===== src/rtl/lc3b_types.sv =====
`default_nettype none
// ============================================================================
// Package    : lc3b_types
// Description: Shared types and constants for the LC-3b pipeline controller:
//              scoreboard entry layout and forward-select encodings.
// Revision   : 1.0 - initial release
// ============================================================================
package lc3b_types;

  // Default operand geometry; pipe_ctrl's AW / NUM_SRC must agree with these
  // because the scoreboard entry is a fixed packed struct.
  localparam int SB_AW      = 3;
  localparam int SB_NUM_SRC = 2;

  // Forward-select encodings: 0 means "use register-file value", any other
  // value k means "take the result held in scoreboard stage k".
  localparam int FWD_RF  = 0;
  localparam int FWD_MEM = 1;
  localparam int FWD_WB  = 2;

  typedef struct packed {
    logic                         valid;
    logic                         we;
    logic                         is_load;
    logic [SB_AW-1:0]             dest;
    logic [SB_NUM_SRC*SB_AW-1:0]  sr;
    logic [SB_NUM_SRC-1:0]        sr_used;
  } sb_entry_t;

endpackage
`default_nettype wire


===== src/rtl/youngest_match.sv =====
`default_nettype none
// ============================================================================
// Module     : youngest_match
// Description: Finds the youngest (lowest index >= LO) scoreboard stage that
//              writes a given source register; returns hit, index, is_load.
// Revision   : 1.0 - initial release
// ============================================================================
module youngest_match
  import lc3b_types::*;
#(
  parameter int NUM_STAGES = 3,
  parameter int AW         = SB_AW,
  parameter int LO         = 0,
  localparam int FW        = (NUM_STAGES > 1) ? $clog2(NUM_STAGES) : 1
) (
  input  logic [AW-1:0]            src,
  input  logic                     src_used,
  input  logic [NUM_STAGES-1:0]    valid,
  input  logic [NUM_STAGES-1:0]    we,
  input  logic [NUM_STAGES-1:0]    is_load_vec,
  input  logic [NUM_STAGES*AW-1:0] dest,
  output logic                     hit,
  output logic [FW-1:0]            idx,
  output logic                     is_load
);

  // Scan oldest to youngest so the last (lowest-index) match wins.
  always_comb begin
    hit     = 1'b0;
    idx     = '0;
    is_load = 1'b0;
    for (int k = NUM_STAGES - 1; k >= LO; k--) begin
      if (src_used && valid[k] && we[k] && (dest[k*AW +: AW] == src)) begin
        hit     = 1'b1;
        idx     = FW'(k);
        is_load = is_load_vec[k];
      end
    end
  end

endmodule
`default_nettype wire


===== src/rtl/pipe_ctrl.sv =====
`default_nettype none
// ============================================================================
// Module     : pipe_ctrl
// Description: Pipeline controller: scoreboard of in-flight instructions,
//              load-use hazard detection, stall/flush enables, EX forwarding
//              selects and saturating hazard/flush event counters.
// Revision   : 1.0 - initial release
// ============================================================================
module pipe_ctrl
  import lc3b_types::*;
#(
  parameter int NUM_STAGES     = 3,
  parameter int NUM_SRC        = SB_NUM_SRC,
  parameter int AW             = SB_AW,
  parameter int LOAD_FWD_STAGE = 2,
  parameter int REDIRECT_STAGE = 2,
  parameter int CNT_W          = 16,
  localparam int FW            = (NUM_STAGES > 1) ? $clog2(NUM_STAGES) : 1
) (
  input  logic                    clk,
  input  logic                    reset,
  input  logic                    icache_stall,
  input  logic                    dcache_stall,
  input  logic                    redirect,
  input  logic [NUM_SRC*AW-1:0]   id_sr,
  input  logic [NUM_SRC-1:0]      id_sr_used,
  input  logic [AW-1:0]           id_dest,
  input  logic                    id_we,
  input  logic                    id_is_load,
  output logic                    load_pc,
  output logic                    load_if_id,
  output logic                    flush_if_id,
  output logic                    pipe_adv,
  output logic                    ex_bubble,
  output logic                    ifid_valid,
  output logic [NUM_STAGES-1:0]   stage_valid,
  output logic [NUM_SRC*FW-1:0]   fwd_sel,
  output logic [CNT_W-1:0]        hazard_cnt,
  output logic [CNT_W-1:0]        flush_cnt
);

  sb_entry_t                r_sb [NUM_STAGES];
  logic                     r_ifid_valid;
  logic [CNT_W-1:0]         r_hazard_cnt;
  logic [CNT_W-1:0]         r_flush_cnt;

  logic [NUM_STAGES-1:0]    w_v;
  logic [NUM_STAGES-1:0]    w_we;
  logic [NUM_STAGES-1:0]    w_ld;
  logic [NUM_STAGES*AW-1:0] w_dest;
  logic [NUM_SRC-1:0]       w_id_hit;
  logic [NUM_SRC-1:0]       w_id_ld;
  logic [NUM_SRC-1:0]       w_src_hz;
  logic [NUM_SRC-1:0]       w_ex_hit;
  logic [NUM_SRC-1:0]       w_ex_ld;
  logic [NUM_SRC*FW-1:0]    w_id_idx;
  logic [NUM_SRC*FW-1:0]    w_ex_idx;
  logic                     w_adv;
  logic                     w_hazard;
  logic                     w_bubble;
  logic                     w_load_if_id;
  sb_entry_t                w_id_entry;

  // Flatten scoreboard fields into vectors for the match units.
  generate
    for (genvar k = 0; k < NUM_STAGES; k++) begin : g_flat
      assign w_v[k]               = r_sb[k].valid;
      assign w_we[k]              = r_sb[k].we;
      assign w_ld[k]              = r_sb[k].is_load;
      assign w_dest[k*AW +: AW]   = r_sb[k].dest;
    end
  endgenerate

  // Per-source matching: ID side searches all stages, EX side skips stage 0
  // (which is the EX instruction itself).
  generate
    for (genvar i = 0; i < NUM_SRC; i++) begin : g_src
      youngest_match #(
        .NUM_STAGES (NUM_STAGES),
        .AW         (AW),
        .LO         (0)
      ) u_id_match (
        .src         (id_sr[i*AW +: AW]),
        .src_used    (id_sr_used[i]),
        .valid       (w_v),
        .we          (w_we),
        .is_load_vec (w_ld),
        .dest        (w_dest),
        .hit         (w_id_hit[i]),
        .idx         (w_id_idx[i*FW +: FW]),
        .is_load     (w_id_ld[i])
      );

      // Load data is not available until LOAD_FWD_STAGE; the consumer must
      // wait if it would reach EX before the load gets there.
      assign w_src_hz[i] = w_id_hit[i] & w_id_ld[i] &
                           (int'(w_id_idx[i*FW +: FW]) < LOAD_FWD_STAGE - 1);

      youngest_match #(
        .NUM_STAGES (NUM_STAGES),
        .AW         (AW),
        .LO         (1)
      ) u_ex_match (
        .src         (r_sb[0].sr[i*AW +: AW]),
        .src_used    (r_sb[0].valid & r_sb[0].sr_used[i]),
        .valid       (w_v),
        .we          (w_we),
        .is_load_vec (w_ld),
        .dest        (w_dest),
        .hit         (w_ex_hit[i]),
        .idx         (w_ex_idx[i*FW +: FW]),
        .is_load     (w_ex_ld[i])
      );

      // A load not yet at LOAD_FWD_STAGE has no data to forward; the hazard
      // stall keeps this from happening, the guard just keeps the mux honest.
      assign fwd_sel[i*FW +: FW] =
        (w_ex_hit[i] && !(w_ex_ld[i] && (int'(w_ex_idx[i*FW +: FW]) < LOAD_FWD_STAGE)))
          ? w_ex_idx[i*FW +: FW] : FW'(FWD_RF);
    end
  endgenerate

  assign w_adv        = ~dcache_stall;
  assign w_hazard     = r_ifid_valid & (|w_src_hz);
  assign w_bubble     = ~(r_ifid_valid & ~w_hazard & ~redirect);
  assign w_load_if_id = w_adv & ~icache_stall & ~w_hazard & ~redirect;

  assign pipe_adv     = w_adv;
  assign load_if_id   = w_load_if_id;
  assign load_pc      = w_adv & (redirect | (~icache_stall & ~w_hazard));
  assign flush_if_id  = w_adv & redirect;
  assign ex_bubble    = w_bubble;
  assign ifid_valid   = r_ifid_valid;
  assign stage_valid  = w_v;
  assign hazard_cnt   = r_hazard_cnt;
  assign flush_cnt    = r_flush_cnt;

  // Scoreboard entry built from the instruction currently in ID.
  always_comb begin
    w_id_entry         = '0;
    w_id_entry.valid   = 1'b1;
    w_id_entry.we      = id_we;
    w_id_entry.is_load = id_is_load;
    w_id_entry.dest    = id_dest;
    w_id_entry.sr      = id_sr;
    w_id_entry.sr_used = id_sr_used;
  end

  // Scoreboard shift; redirect kills the wrong-path stages on the same edge.
  always_ff @(posedge clk or posedge reset) begin
    if (reset) begin
      for (int k = 0; k < NUM_STAGES; k++) r_sb[k] <= '0;
    end else if (w_adv) begin
      r_sb[0] <= w_bubble ? '0 : w_id_entry;
      for (int k = 1; k < NUM_STAGES; k++) r_sb[k] <= r_sb[k-1];
      if (redirect) begin
        for (int k = 0; k < NUM_STAGES; k++) begin
          if (k <= REDIRECT_STAGE) r_sb[k] <= '0;
        end
      end
    end
  end

  // IF/ID live flag: refill sets it, draining to EX without refill clears it.
  always_ff @(posedge clk or posedge reset) begin
    if (reset) begin
      r_ifid_valid <= 1'b0;
    end else if (w_adv) begin
      if (redirect)          r_ifid_valid <= 1'b0;
      else if (w_load_if_id) r_ifid_valid <= 1'b1;
      else if (!w_bubble)    r_ifid_valid <= 1'b0;
    end
  end

  // Saturating event counters, frozen while the pipe is stalled.
  always_ff @(posedge clk or posedge reset) begin
    if (reset) begin
      r_hazard_cnt <= '0;
      r_flush_cnt  <= '0;
    end else if (w_adv) begin
      if (w_hazard && (r_hazard_cnt != '1)) r_hazard_cnt <= r_hazard_cnt + 1'b1;
      if (redirect && (r_flush_cnt  != '1)) r_flush_cnt  <= r_flush_cnt + 1'b1;
    end
  end

endmodule
`default_nettype wire


===== config.mk =====
export PLATFORM = asap7
export DESIGN_NAME = pipe_ctrl
export DESIGN_NICKNAME = d
export VERILOG_FILES = /design/src/rtl/lc3b_types.sv /design/src/rtl/youngest_match.sv /design/src/rtl/pipe_ctrl.sv
export SDC_FILE = /design/constraint.sdc
export NUM_CORES = 1
export LEC_CHECK = 0
export ABC_CLOCK_PERIOD_IN_PS = 320
export CORE_MARGIN = 1
export CORE_UTILIZATION = 25
export CORNER = BC
export DETAILED_ROUTE_END_ITERATION = 10
export DONT_BUFFER_PORTS = 1
export GPL_ROUTABILITY_DRIVEN = 0
export GPL_TIMING_DRIVEN = 0
export PLACE_DENSITY_LB_ADDON = 0.05
export SETUP_SLACK_MARGIN = 10.0
export SYNTH_ARGS = -nofsm -noshare
export SYNTH_HDL_FRONTEND = slang
export SYNTH_HIERARCHICAL = 1
export SYNTH_MINIMUM_KEEP_SIZE = 0
export SYNTH_SLANG_ARGS = --single-unit

===== constraint.sdc =====
# times in ps, capacitances in fF
create_clock -name clk -period 320 [get_ports clk]
set_input_delay 64 -clock clk [delete_from_list [all_inputs] [get_ports clk]]
set_output_delay 64 -clock clk [all_outputs]
set_load 1 [all_outputs]

# [After elaboration in Yosys (flattened, before gate mapping)]
# Index checks and enable logic that the tools add are counted.
[word_totals] ff_bits=67 output_inout_bits=45 word_cells=138 in_bits=18
[classes] reduce_logical=43 add_sub_neg=2 order_cmp=4 muxes=37 bitwise=21 n_eq_ne=12
[op_table] operator="42-bit two-way mux" count=1
[op_table] operator="1-bit logical AND" count=36
[op_table] operator="16-bit by 1-bit adder with 16-bit output (second input constant)" count=2
[op_table] operator="16-bit != test (second input constant)" count=2
[op_table] operator="3-bit == test" count=10
[op_table] operator="2-bit two-way mux" count=12
[op_table] operator="1-bit two-way mux" count=23
[op_table] operator="1-bit AND" count=15
[op_table] operator="14-bit two-way mux" count=1
[op_table] operator="2-bit AND reduction" count=3
[op_table] operator="1-bit inverter" count=5
[op_table] operator="2-bit by 1-bit less-than comparator with 1-bit output (second input constant)" count=2
[op_table] operator="2-bit less-than comparator (second input constant)" count=2
[op_table] operator="3-bit nonzero test" count=1
[op_table] operator="1-bit zero test" count=2
[op_table] operator="2-bit OR reduction" count=1
[op_table] operator="1-bit OR" count=1

# [Depth between registers and ports, before layout]
# Gate-level depths: netlist of the first run.
[depth] ltp_word=16 ltp_mapped=11 mapped_depth_nobuf=10

# [By module]
# The synthesis of the first run kept the hierarchy.
[modules_own_cells] mod="pipe_ctrl" n_inst=1 seq_area_each_um2=22.366 cells_per_inst=282 area_each_um2=42.297
[modules_own_cells] mod="youngest_match at g_src[0].u_id_match ..." n_inst=2 seq_area_each_um2=0.000 cells_per_inst=27 area_each_um2=3.426
[modules_own_cells] mod="youngest_match at g_src[0].u_ex_match ..." n_inst=2 seq_area_each_um2=0.000 cells_per_inst=21 area_each_um2=2.624

# [Worst setup path before layout of the first run]
# No wires, ideal clock.
[synth_path] path_kind="register -> register" startpoint="register r_sb[24] (netlist bit)" endpoint="register r_hazard_cnt[8] (netlist: hazard_cnt[8])" setup_time_ps=14.7 path_stages_with_launch=11 path_buffers=1 period_less_slack_ps=297.4 arrival_ps=282.8 path_slack_ps=22.6 cell_sequence="DFFASRHQNx1 -> INVx1 -> XOR2x2 -> OR4x1 -> AND3x1 -> OA22x2 -> AO33x2 -> NAND2x1 -> BUFx2 -> OR4x1 -> XNOR2x2"
[synth_between] elab_chain_cells=10 word_cells_on_any_way=26 cone_classes="2 x order compare; 2 x eq/ne; 12 x mux; 5 x bitwise; 5 x reduce/logical"
[synth_lines] element="start, declared" line="pipe_ctrl.sv:42" text="sb_entry_t r_sb [NUM_STAGES];"
[synth_lines] element="3-bit == test" line="youngest_match.sv:33" text="if (src_used && valid[k] && we[k] && (dest[k*AW +: AW] == src)) begin"
[synth_lines] element="1-bit logical AND" line="youngest_match.sv:33"
[synth_lines] element="1-bit two-way mux (2 in a row)" line="youngest_match.sv:33"
[synth_lines] element="named net w_id_ld[0]" line="pipe_ctrl.sv:52" text="logic [NUM_SRC-1:0] w_id_ld;"
[synth_lines] element="1-bit AND (2 in a row)" line="pipe_ctrl.sv:96" text="assign w_src_hz[i] = w_id_hit[i] & w_id_ld[i] &"
[synth_lines] element="2-bit OR reduction" line="pipe_ctrl.sv:124" text="assign w_hazard = r_ifid_valid & (|w_src_hz);"
[synth_lines] element="1-bit AND" line="pipe_ctrl.sv:124"
[synth_lines] element="1-bit logical AND" line="pipe_ctrl.sv:181" text="if (w_hazard && (r_hazard_cnt != '1)) r_hazard_cnt <= r_hazard_cnt + 1'b1;"
[synth_lines] element="2-bit AND reduction (no line)"
[synth_lines] element="end signal, assigned" line="pipe_ctrl.sv:181"
[synth_lines] element="end, declared" line="pipe_ctrl.sv:44" text="logic [CNT_W-1:0] r_hazard_cnt;"
# The timed path passes the listed nets, and every way through them passes these cells.
# A chain may end at the register's enable or synchronous reset.

# [Final worst setup path of the first run]
[layout_path] startpoint="register r_sb[24] (netlist bit)" endpoint="output port load_pc"
[layout_between] elab_chain_cells=12 word_cells_on_any_way=28 cone_classes="2 x order compare; 2 x eq/ne; 12 x mux; 9 x bitwise; 3 x reduce/logical"
[layout_lines] element="3-bit == test" line="youngest_match.sv:33"
[layout_lines] element="1-bit logical AND" line="youngest_match.sv:33"
[layout_lines] element="1-bit two-way mux (2 in a row)" line="youngest_match.sv:33"
[layout_lines] element="named net w_id_ld[1]" line="pipe_ctrl.sv:52"
[layout_lines] element="1-bit AND (2 in a row)" line="pipe_ctrl.sv:96"
[layout_lines] element="2-bit OR reduction" line="pipe_ctrl.sv:124"
[layout_lines] element="1-bit AND" line="pipe_ctrl.sv:124"
[layout_lines] element="1-bit inverter" line="pipe_ctrl.sv:130" text="assign load_pc = w_adv & (redirect | (~icache_stall & ~w_hazard));"
[layout_lines] element="1-bit AND" line="pipe_ctrl.sv:130"
[layout_lines] element="1-bit OR" line="pipe_ctrl.sv:130"
[layout_lines] element="1-bit AND" line="pipe_ctrl.sv:130"
[layout_lines] element="end, declared" line="pipe_ctrl.sv:30" text="output logic load_pc,"
# The timed path passes the listed nets, and every way through them passes these cells.

==> impl_metrics.csv, run 1 <==
group,metric,value,unit
status,status,"complete, but fails checks",
status,failed_checks,"setup timing",
pwr,sw_frac_of_total,0.316,
global_route,grt.overflow.total,0,
clocking,htree_levels,3,
route,routed-wl-m4,97,um
placement,placed_cells,545,
placement,placed_area,60.4,um^2
setup_path,rrSetupSlack,18,ps
route,drtIter0Drc,56,
setup_path,rr_endpoint,"hazard_cnt[10]",
pwr,p_leak,35.2,nW
setup_path,max_stage_delay,49,ps
final_layout,drive_gt1_frac,0.314,
route,firstDrtPassIters,4,
timing,rsz0062_at_grt,"true",
pwr,peakVddDrop,2580,uV
global_route,grtUsageTotal,0.0581,
placement,io_buffers,0,
timing,setup_violations,3,
synth,synth_seq_cells,59,
route,wirelength_m2,546,um
die,ios,63,
route,via_per_inst,6.34,
setup_path,cp-start-kind,"flop",
synth,ys.flop_type,"DFFASRHQNx1",
pwr,clkPwrFrac,0.409,
worst_hold_path,holdPathStages,1,
timing,slew_headroom,0.721,
clocking,clk_latency,47,ps
worst_hold_path,hp-class,"input port to flop",
final_layout,fill_cells,1051,
synth,yosysSeqAreaShare,0.411,
final_layout,nNetsFinal,484,
synth,synth_area,54.4,um^2
clocking,tritoncts,"built",
global_route,grt_max_degree,37,
final_layout,final_common_cell,"INVx1",
die,fp.dieW,16.8,um
pwr,p_comb_frac,0.193,
pwr,cell_internal_pwr,373,uW
clocking,cts-buffers-inserted,9,
synth,synthDistinctLibCells,33,
route,post_drt_wl_per_cell,2.27,um
final_layout,layout_common_cells,"61 x INVx1, 59 x DFFASRHQNx1, 59 x TIEHIx1",
setup_path,critical_path.slowest_cell,"DFFASRHQNx1",
timing,period_share,1.04,
pwr,powerDensity,8520,nW/um^2
final_layout,stdcell_count,579,
clocking,cts_num_sinks,59,
setup_path,crit_buf_inv,2,
route,wl_m3,613,um
setup_path,path_class,"flop to primary output",
setup_path,r2r_cells,12,
die,die-area,281,um^2
final_layout,final_area,64.1,um^2
die,die_h,16.8,um
setup_path,crit_chain,"INVx3 -> BUFx3 -> XNOR2x2 -> AND4x1 -> AO21x1 -> OA22x2 -> AO33x2 -> AO21x2 -> NAND2x1",
pwr,power,546,uW
synth,async_reset_ff_frac,1.00,
setup_path,worst_path_dominant_cell_family,"compound AO/OA/AOI/OAI gates",
die,initial_core_util,0.254,
setup_path,reg2reg_from,"r_sb[24]",
pwr,power_frac_seq,0.398,
placement,dp.final_hpwl,953,um
final_layout,insertedDiodeCount,0,
global_route,grt_pass1_wl,1.99,mm
route,num_vias,3672,
timing,finClkSkew,3.67,ps
worst_hold_path,hold_end,"r_sb[30]",
route,drc,0,
timing,setup-tns-final,-35.0,ps
setup_path,arrival,270,ps
run,drv_cap,0,
synth,yosysWarningCount,36,
die,rows,54,
timing,post-route-min-period,334,ps
clocking,cts_buffer_depth,2,
clocking,root_buffer,"BUFx4",
timing,hold_viol_final,0,
route,antenna_left,0,
synth,syn_avg_cell_area,0.144,um^2
global_route,grt_pass1_vias,3469,
die,core,214,um^2
timing,worstMarginPinSlew,89.2,ps
timing,fmax,3000,MHz
clocking,clk_pin_slew,16,ps
synth,synth_cells,378,
worst_hold_path,min_from,"id_sr[0]",
setup_path,cp.required,256,ps
placement,preCtsSetupSlack,-19.1,ps
timing,final_max_slew_viol_count,0,
setup_path,crit_fanout,5,
final_layout,area_growth_syn_to_layout,17.8,%
timing,finalWorstSetupSlack,-13.6,ps
route,totalWireLength,1.32,mm
pwr,p_sw,173,uW
setup_path,cp-end-kind,"primary output",
metal layers:
layer / share of wire / vias up / track usage
M3: 0.47 / 149 / 0.110
M2: 0.42 / 2107 / 0.129
M5: 0.044 / 0 / 0.0220
M7: 0 / - / 0
M4: 0.074 / 46 / 0.0242
M6: 0 / 0 / 0
M1: - / 1370 / -
worst reg2reg max path: stages, from the launching register on:
cell	delay [ps]
DFFASRHQNx1	49
INVx3	15
BUFx3	17
XNOR2x2	20
AND4x1	26
AO21x1	15
OA22x2	15
AO33x2	28
BUFx3	18
NAND2x2	11
BUFx2	24
OR4x1	29
XNOR2x2	21
power groups by stage:
stage | clock [mW] | sequential (mW) | combinational (mW)
finish | 0.223 | 0.218 | 0.105
global route | 0.239 | 0.219 | 0.111
CTS | 0.229 | 0.217 | 0.106
detailed placement | 0 | 0.222 | 0.102
global placement | 0 | 0.223 | 0.0992
floorplan | 0 | 0.220 | 0.0900
area by class of cell:
type,count,area (um^2),area share
Inverter,72,3.41,0.0532
Tie cell,59,2.58,0.0403
Clock buffer,15,1.62,0.0253
Buffer,13,1.04,0.0162
Sequential cell,59,22.4,0.349
Multi-Input combinational cell,233,27.9,0.435
Tap cell,108,3.15,0.0491
Timing Repair Buffer,19,1.94,0.0303
Clock inverter,1,0.0729,0.00114
Yosys cell counts (10+ instances only):
cell,instances,share of area
XNOR2x2,53,0.16
BUFx2,13,0.017
INVx1,70,0.056
OR4x1,15,0.028
DFFASRHQNx1,59,0.41
OAI21x1,15,0.032
XOR2x2,10,0.029
OR3x1,27,0.043
AND3x1,15,0.024
AO22x1,13,0.031
NOR2x1,17,0.027
cell families (layout without fill, tap and decap cells):
family / Yosys count / after routing / share of synthesized area
XOR/XNOR: 66 / 66 / 0.195
other: 1 / 59 / 0.000804
buffers and inverters: 85 / 120 / 0.0764
AND/OR/NAND/NOR: 119 / 119 / 0.213
flip-flops: 59 / 59 / 0.411
AO/OA/AOI/OAI: 48 / 48 / 0.103
metrics by stage:
stage | utilization | hold WS [ps]
after floorplan | - | 37.4
after global placement | 0.281 | 38.7
after detailed placement | 0.282 | 38.9
after CTS | 0.298 | 15.1
after global routing | 0.299 | 13.1
final | 0.299 | 17.4
how the worst max path moves through the flow:
stage | startpoint | to | slack (ps) | depth (start not counted)
after floorplan | r_sb[24] | hazard_cnt[8] | 23 | 10
after global placement | r_sb[24] | r_sb[38] | -18 | 10
after detailed placement | r_sb[24] | r_sb[30] | -19 | 10
after CTS | r_sb[22] | load_pc | -16 | 8
after global routing | r_sb[23] | load_pc | -24 | 8
final | r_sb[24] | load_pc | -14 | 9
state kept, by name, indices dropped and copies added, names as in the netlist:
| signal | count |
|---|---|
| flush_cnt | 16 |
| hazard_cnt | 16 |
| ifid_valid | 1 |
| r_sb | 23 |
| stage_valid | 3 |
timing repair:
| item | 4_1_cts | 5_1_grt |
|---|---|---|
| pin swaps | 7 | 1 |
| setup buffers | 17 | 0 |
| gates resized for setup | 14 | 5 |
| setup endpoints to repair | 35 | 20 |
| hold buffers | 0 | 0 |
| gates cloned | 0 | 1 |
No activity file was read; power rests on OpenSTA's default activity.
==> run 2, diff against run 1 <==
--- a/config.mk
+++ b/config.mk
@@ -6,13 +6,15 @@
 export NUM_CORES = 1
 export LEC_CHECK = 0
 export ABC_CLOCK_PERIOD_IN_PS = 320
+export CAP_MARGIN = 0
 export CORE_MARGIN = 1
-export CORE_UTILIZATION = 25
+export CORE_UTILIZATION = 55
 export CORNER = BC
 export DETAILED_ROUTE_END_ITERATION = 10
 export DONT_BUFFER_PORTS = 1
 export GPL_ROUTABILITY_DRIVEN = 0
 export GPL_TIMING_DRIVEN = 0
+export MAX_ROUTING_LAYER = M5
 export PLACE_DENSITY_LB_ADDON = 0.05
 export SETUP_SLACK_MARGIN = 10.0
 export SYNTH_ARGS = -nofsm -noshare
==> run 2 against run 1 <==
The run still ends with setup timing unresolved. Global-route usage up 6.1 points. Sequential power hardly changed. Combinational power is essentially flat. Wire length down 21%. Sequential share of layout area increased by 0.61 points. Hold slack about the same. Core utilization increased by 36 points. Maximum frequency up 2.4%. Critical endpoint unchanged. Largest cell class unchanged.
==> impl_metrics.csv, run 2 (synthesized netlist as in run 1, its figures left out) <==
group,metric,value,unit
die,ios,63,
clocking,cts-buffers-inserted,9,
clocking,clk_pin_slew,23,ps
timing,hold_viol_final,0,
route,post_drt_wl_per_cell,1.90,um
route,num_vias,3673,
die,die_h,11.9,um
global_route,grt_max_degree,43,
die,initial_core_util,0.566,
setup_path,arrival,262,ps
setup_path,path_class,"flop to primary output",
route,routed-wl-m4,97,um
clocking,ctsHoldBuffers,0,
timing,finClkSkew,4.29,ps
route,via_per_inst,6.76,
die,fp.dieW,11.9,um
final_layout,largest_register_ffs,23,
final_layout,regMostFlops,"r_sb",
final_layout,final_common_cell,"INVx1",
timing,worstMarginPinSlew,63.9,ps
clocking,tritoncts,"built",
status,status,"complete, but fails checks",
route,firstDrtPassIters,3,
final_layout,area_growth_syn_to_layout,15.8,%
final_layout,insertedDiodeCount,0,
die,rows,36,
clocking,cts_num_sinks,59,
pwr,power,514,uW
timing,slew_headroom,0.800,
clocking,cts_buffer_depth,2,
final_layout,nNetsFinal,485,
timing,setup-tns-final,-12.3,ps
placement,placed_area,59.4,um^2
timing,final_max_slew_viol_count,0,
global_route,grt_pass1_wl,1.62,mm
timing,rsz0062_at_grt,"true",
pwr,peakVddDrop,2350,uV
global_route,grt.overflow.total,0,
clocking,root_buffer,"BUFx2",
global_route,grtUsageTotal,0.119,
setup_path,rrSetupSlack,16,ps
status,failed_checks,"setup timing",
die,die-area,143,um^2
setup_path,cp-start-kind,"flop",
global_route,grt_pass1_vias,3348,
clocking,clk_latency,44,ps
final_layout,drive_gt1_frac,0.312,
timing,setup_violations,3,
timing,post-route-min-period,326,ps
clocking,htree_levels,3,
final_layout,utilization,0.656,
timing,period_share,1.02,
worst_hold_path,hp-class,"input port to asynchronous set/reset pin",
die,core,96.1,um^2
final_layout,layout_common_cells,"61 x INVx1, 59 x DFFASRHQNx1, 59 x TIEHIx1",
route,totalWireLength,1.03,mm
setup_path,cp.required,256,ps
run,drv_cap,0,
route,drc,0,
route,wl_m3,507,um
final_layout,final_area,63.0,um^2
timing,fmax,3070,MHz
timing,finalWorstSetupSlack,-5.76,ps
setup_path,cp-end-kind,"primary output",
placement,preCtsSetupSlack,-5.49,ps
pwr,powerDensity,8170,nW/um^2
route,antenna_left,0,
setup_path,crit_fanout,4,
placement,io_buffers,0,
route,drtIter0Drc,66,
placement,dp.final_hpwl,786,um
route,wirelength_m2,380,um
pwr,p_leak,35.4,nW
## run 2: final timing paths
path / cells after the start / end / start
max: 9 / load_pc / r_sb[24]
min: 1 / hazard_cnt[7] / reset
max reg2reg: 12 / hazard_cnt[10] / r_sb[24]
min reg2reg: 1 / r_sb[11] / r_sb[11]
max in group asynchronous: 2 / r_sb[11] / reset
min in group clk: 1 / r_sb[28] / id_sr_used[0]
## run 2: final cells by class
class,count,area [um^2]
well taps,72,2.10
clock buffers,14,1.39
tie cells,59,2.58
fillers,519,33.1
inverters,72,3.40
repair buffers,20,2.22
clock inverters,1,0.0729
flip-flops and latches,59,22.4
plain buffers,13,0.962
multi-input cells,233,27.9
## run 2: timing repair
action	in CTS	in global routing
endpoints found under the hold margin	0	0
setup buffers	11	8
gates resized for setup	11	8
pin swaps	5	12
setup endpoints to repair	28	12
## run 2: layer usage
layer  global-route usage  share of wire
M2                  0.195           0.37
M6                      -              0
M5                 0.0334          0.046
M3                  0.185           0.49
M7                      -              0
M4                 0.0339          0.094
## run 2: per-stage QoR
step           cells  hold slack (ps)
2_1_floorplan    436             37.4
6_report         543             17.5
3_3_place_gp     508             38.4
3_5_place_dp     509             38.7
4_1_cts          535             16.0
5_1_grt          543             15.1
## run 2: worst max-delay path, stage by stage (launching register included)
cell and delay (ps):
DFFASRHQNx1 51, INVx3 14, BUFx6f 15, XNOR2x2 24, AND4x1 14, AO21x1 15
OA22x2 18, AO33x2 33, AO21x2 22, NAND2x1 10
## run 2: where the power goes
group | switching [mW] | total (mW) | leakage [nW] | internal, mW
clock network | 0.0977 | 0.193 | 1.06 | 0.0955
registers | 0.0148 | 0.217 | 6.29 | 0.202
logic | 0.0525 | 0.105 | 28.0 | 0.0521
total | 0.165 | 0.514 | 35.4 | 0.349
==> run 3, diff against run 2 <==
--- a/config.mk
+++ b/config.mk
@@ -15,7 +15,7 @@
 export GPL_ROUTABILITY_DRIVEN = 0
 export GPL_TIMING_DRIVEN = 0
 export MAX_ROUTING_LAYER = M5
-export PLACE_DENSITY_LB_ADDON = 0.05
+export PLACE_DENSITY = 0.73
 export SETUP_SLACK_MARGIN = 10.0
 export SYNTH_ARGS = -nofsm -noshare
 export SYNTH_HDL_FRONTEND = slang
==> run 3 against run 2 <==
The run still ends with setup timing unresolved. Clock skew rose by 0.19 ps. Die area unchanged. Clock power up 3%. Sequential power about the same. Critical path type unchanged. Largest cell class unchanged. Largest power group unchanged.
==> impl_metrics.csv, run 3 (synthesized netlist as in run 1, its figures left out) <==
group,metric,value,unit
clocking,cts-buffers-inserted,9,
worst_hold_path,min_from,"id_sr_used[0]",
clocking,clk_latency,45,ps
timing,fmax,3000,MHz
route,totalWireLength,1.05,mm
global_route,grt.overflow.total,0,
route,via_per_inst,6.80,
status,status,"complete, but fails checks",
setup_path,crit_path_end,"load_pc",
placement,io_buffers,0,
final_layout,multi_input_comb_area,27.8,um^2
die,fp.dieW,11.9,um
placement,placed_cells,509,
final_layout,regMostFlops,"r_sb",
final_layout,nNetsFinal,486,
clocking,htree_levels,3,
route,firstDrtPassIters,3,
die,ios,63,
final_layout,drive_gt1_frac,0.311,
setup_path,rr_endpoint,"hazard_cnt[2]",
final_layout,largest_register_ffs,23,
run,drv_cap,0,
clocking,root_buffer,"BUFx2",
route,post_drt_wl_per_cell,1.92,um
clocking,cts_buffer_depth,2,
setup_path,rrSetupSlack,16,ps
die,rows,36,
global_route,grtUsageTotal,0.121,
pwr,p_leak,35.3,nW
timing,post-route-min-period,334,ps
setup_path,path_class,"flop to primary output",
route,antenna_left,0,
worst_hold_path,hp-class,"input port to flop",
final_layout,insertedDiodeCount,0,
route,drc,0,
setup_path,crit_fanout,5,
die,die_h,11.9,um
status,failed_checks,"setup timing",
timing,period_share,1.04,
pwr,powerDensity,8260,nW/um^2
final_layout,stdcell_count,545,
die,die-area,143,um^2
route,num_vias,3704,
timing,hold_viol_final,0,
setup_path,r2r_cells,12,
timing,final_max_slew_viol_count,0,
final_layout,fill_cells,539,
setup_path,cp-end-kind,"primary output",
timing,finClkSkew,4.48,ps
final_layout,layout_common_cells,"62 x INVx1, 59 x DFFASRHQNx1, 59 x TIEHIx1",
final_layout,regArea,22.4,um^2
clocking,tritoncts,"built",
timing,finalWorstSetupSlack,-13.6,ps
timing,slew_headroom,0.695,
setup_path,arrival,270,ps
setup_path,cp.required,256,ps
die,core,96.1,um^2
die,initial_core_util,0.566,
route,drtIter0Drc,78,
placement,preCtsSetupSlack,-6.26,ps
global_route,grt_pass1_wl,1.65,mm
global_route,grt_max_degree,33,
timing,whs,17.6,ps
clocking,clk_pin_slew,24,ps
setup_path,cp-start-kind,"flop",
pwr,peakVddDrop,2950,uV
timing,setup_violations,3,
global_route,grt_pass1_vias,3475,
setup_path,reg2reg_from,"r_sb[24]",
final_layout,final_common_cell,"INVx1",
clocking,cts_num_sinks,59,
setup_path,startpoint,"r_sb[24]",
final_layout,area_growth_syn_to_layout,15.8,%
timing,rsz0062_at_grt,"true",
timing,worstMarginPinSlew,97.6,ps
placement,dp.final_hpwl,788,um
[run 3: worst max-delay path, stage by stage, from the launching register on]
cell,delay (ps)
DFFASRHQNx1,52
INVx3,14
BUFx3,17
XNOR2x2,24
AND4x1,15
AO21x1,16
OA22x2,19
AO33x2,32
AO21x1,21
NAND2x1,14
[run 3: final cells by class]
class	instances	area share
buffer	13	0.0162
timing repair buffer	21	0.0347
tap	72	0.0333
multi-input combinational	233	0.442
tie	59	0.0410
inverter	72	0.0537
clock inverter	3	0.00370
sequential	59	0.355
clock buffer	13	0.0208
[run 3: worst min path at each step]
stage                     to  slack, ps  depth (start not counted)
floorplan           r_sb[11]         37                          1
detailed placement   r_sb[8]         39                          1
CTS                 r_sb[28]         16                          1
global route        r_sb[28]         14                          1
global placement    r_sb[12]         38                          1
finish              r_sb[28]         18                          1
[run 3: report_power, final]
group          total [mW]  switching, mW  internal [mW]
clock network       0.199          0.104         0.0952
registers           0.217         0.0152          0.202
logic               0.105         0.0526         0.0520
[run 3: what timing repair did]
| action | 4_1_cts | 5_1_grt |
|---|---|---|
| hold buffers | 0 | 0 |
| pin swaps | 7 | 7 |
| setup endpoints to repair | 26 | 11 |
| gates resized for setup | 12 | 2 |
| setup buffers | 17 | 4 |
[run 3: metal layers]
layer | vias up | global-route usage | wire length [um]
M2 | 2049 | 0.200 | 374
M4 | 38 | 0.0426 | 128
M3 | 244 | 0.183 | 500
M6 | 0 | - | 0
M1 | 1373 | - | -
M5 | 0 | 0.0301 | 42
M7 | - | - | 0
[run 3: stage by stage]
| step | power (mW) | util | instance area (um^2) | setup TNS [ps] |
|---|---|---|---|---|
| 2_1_floorplan | 0.310 | - | 56.9 | 0 |
| 3_5_place_dp | 0.322 | 0.618 | 59.4 | -82.2 |
| 4_1_cts | 0.522 | 0.652 | 62.6 | -30.2 |
| 6_report | 0.521 | 0.656 | 63.0 | -31.4 |
| 5_1_grt | 0.538 | 0.656 | 63.0 | -56.0 |
| 3_3_place_gp | 0.319 | 0.615 | 59.0 | -43.6 |
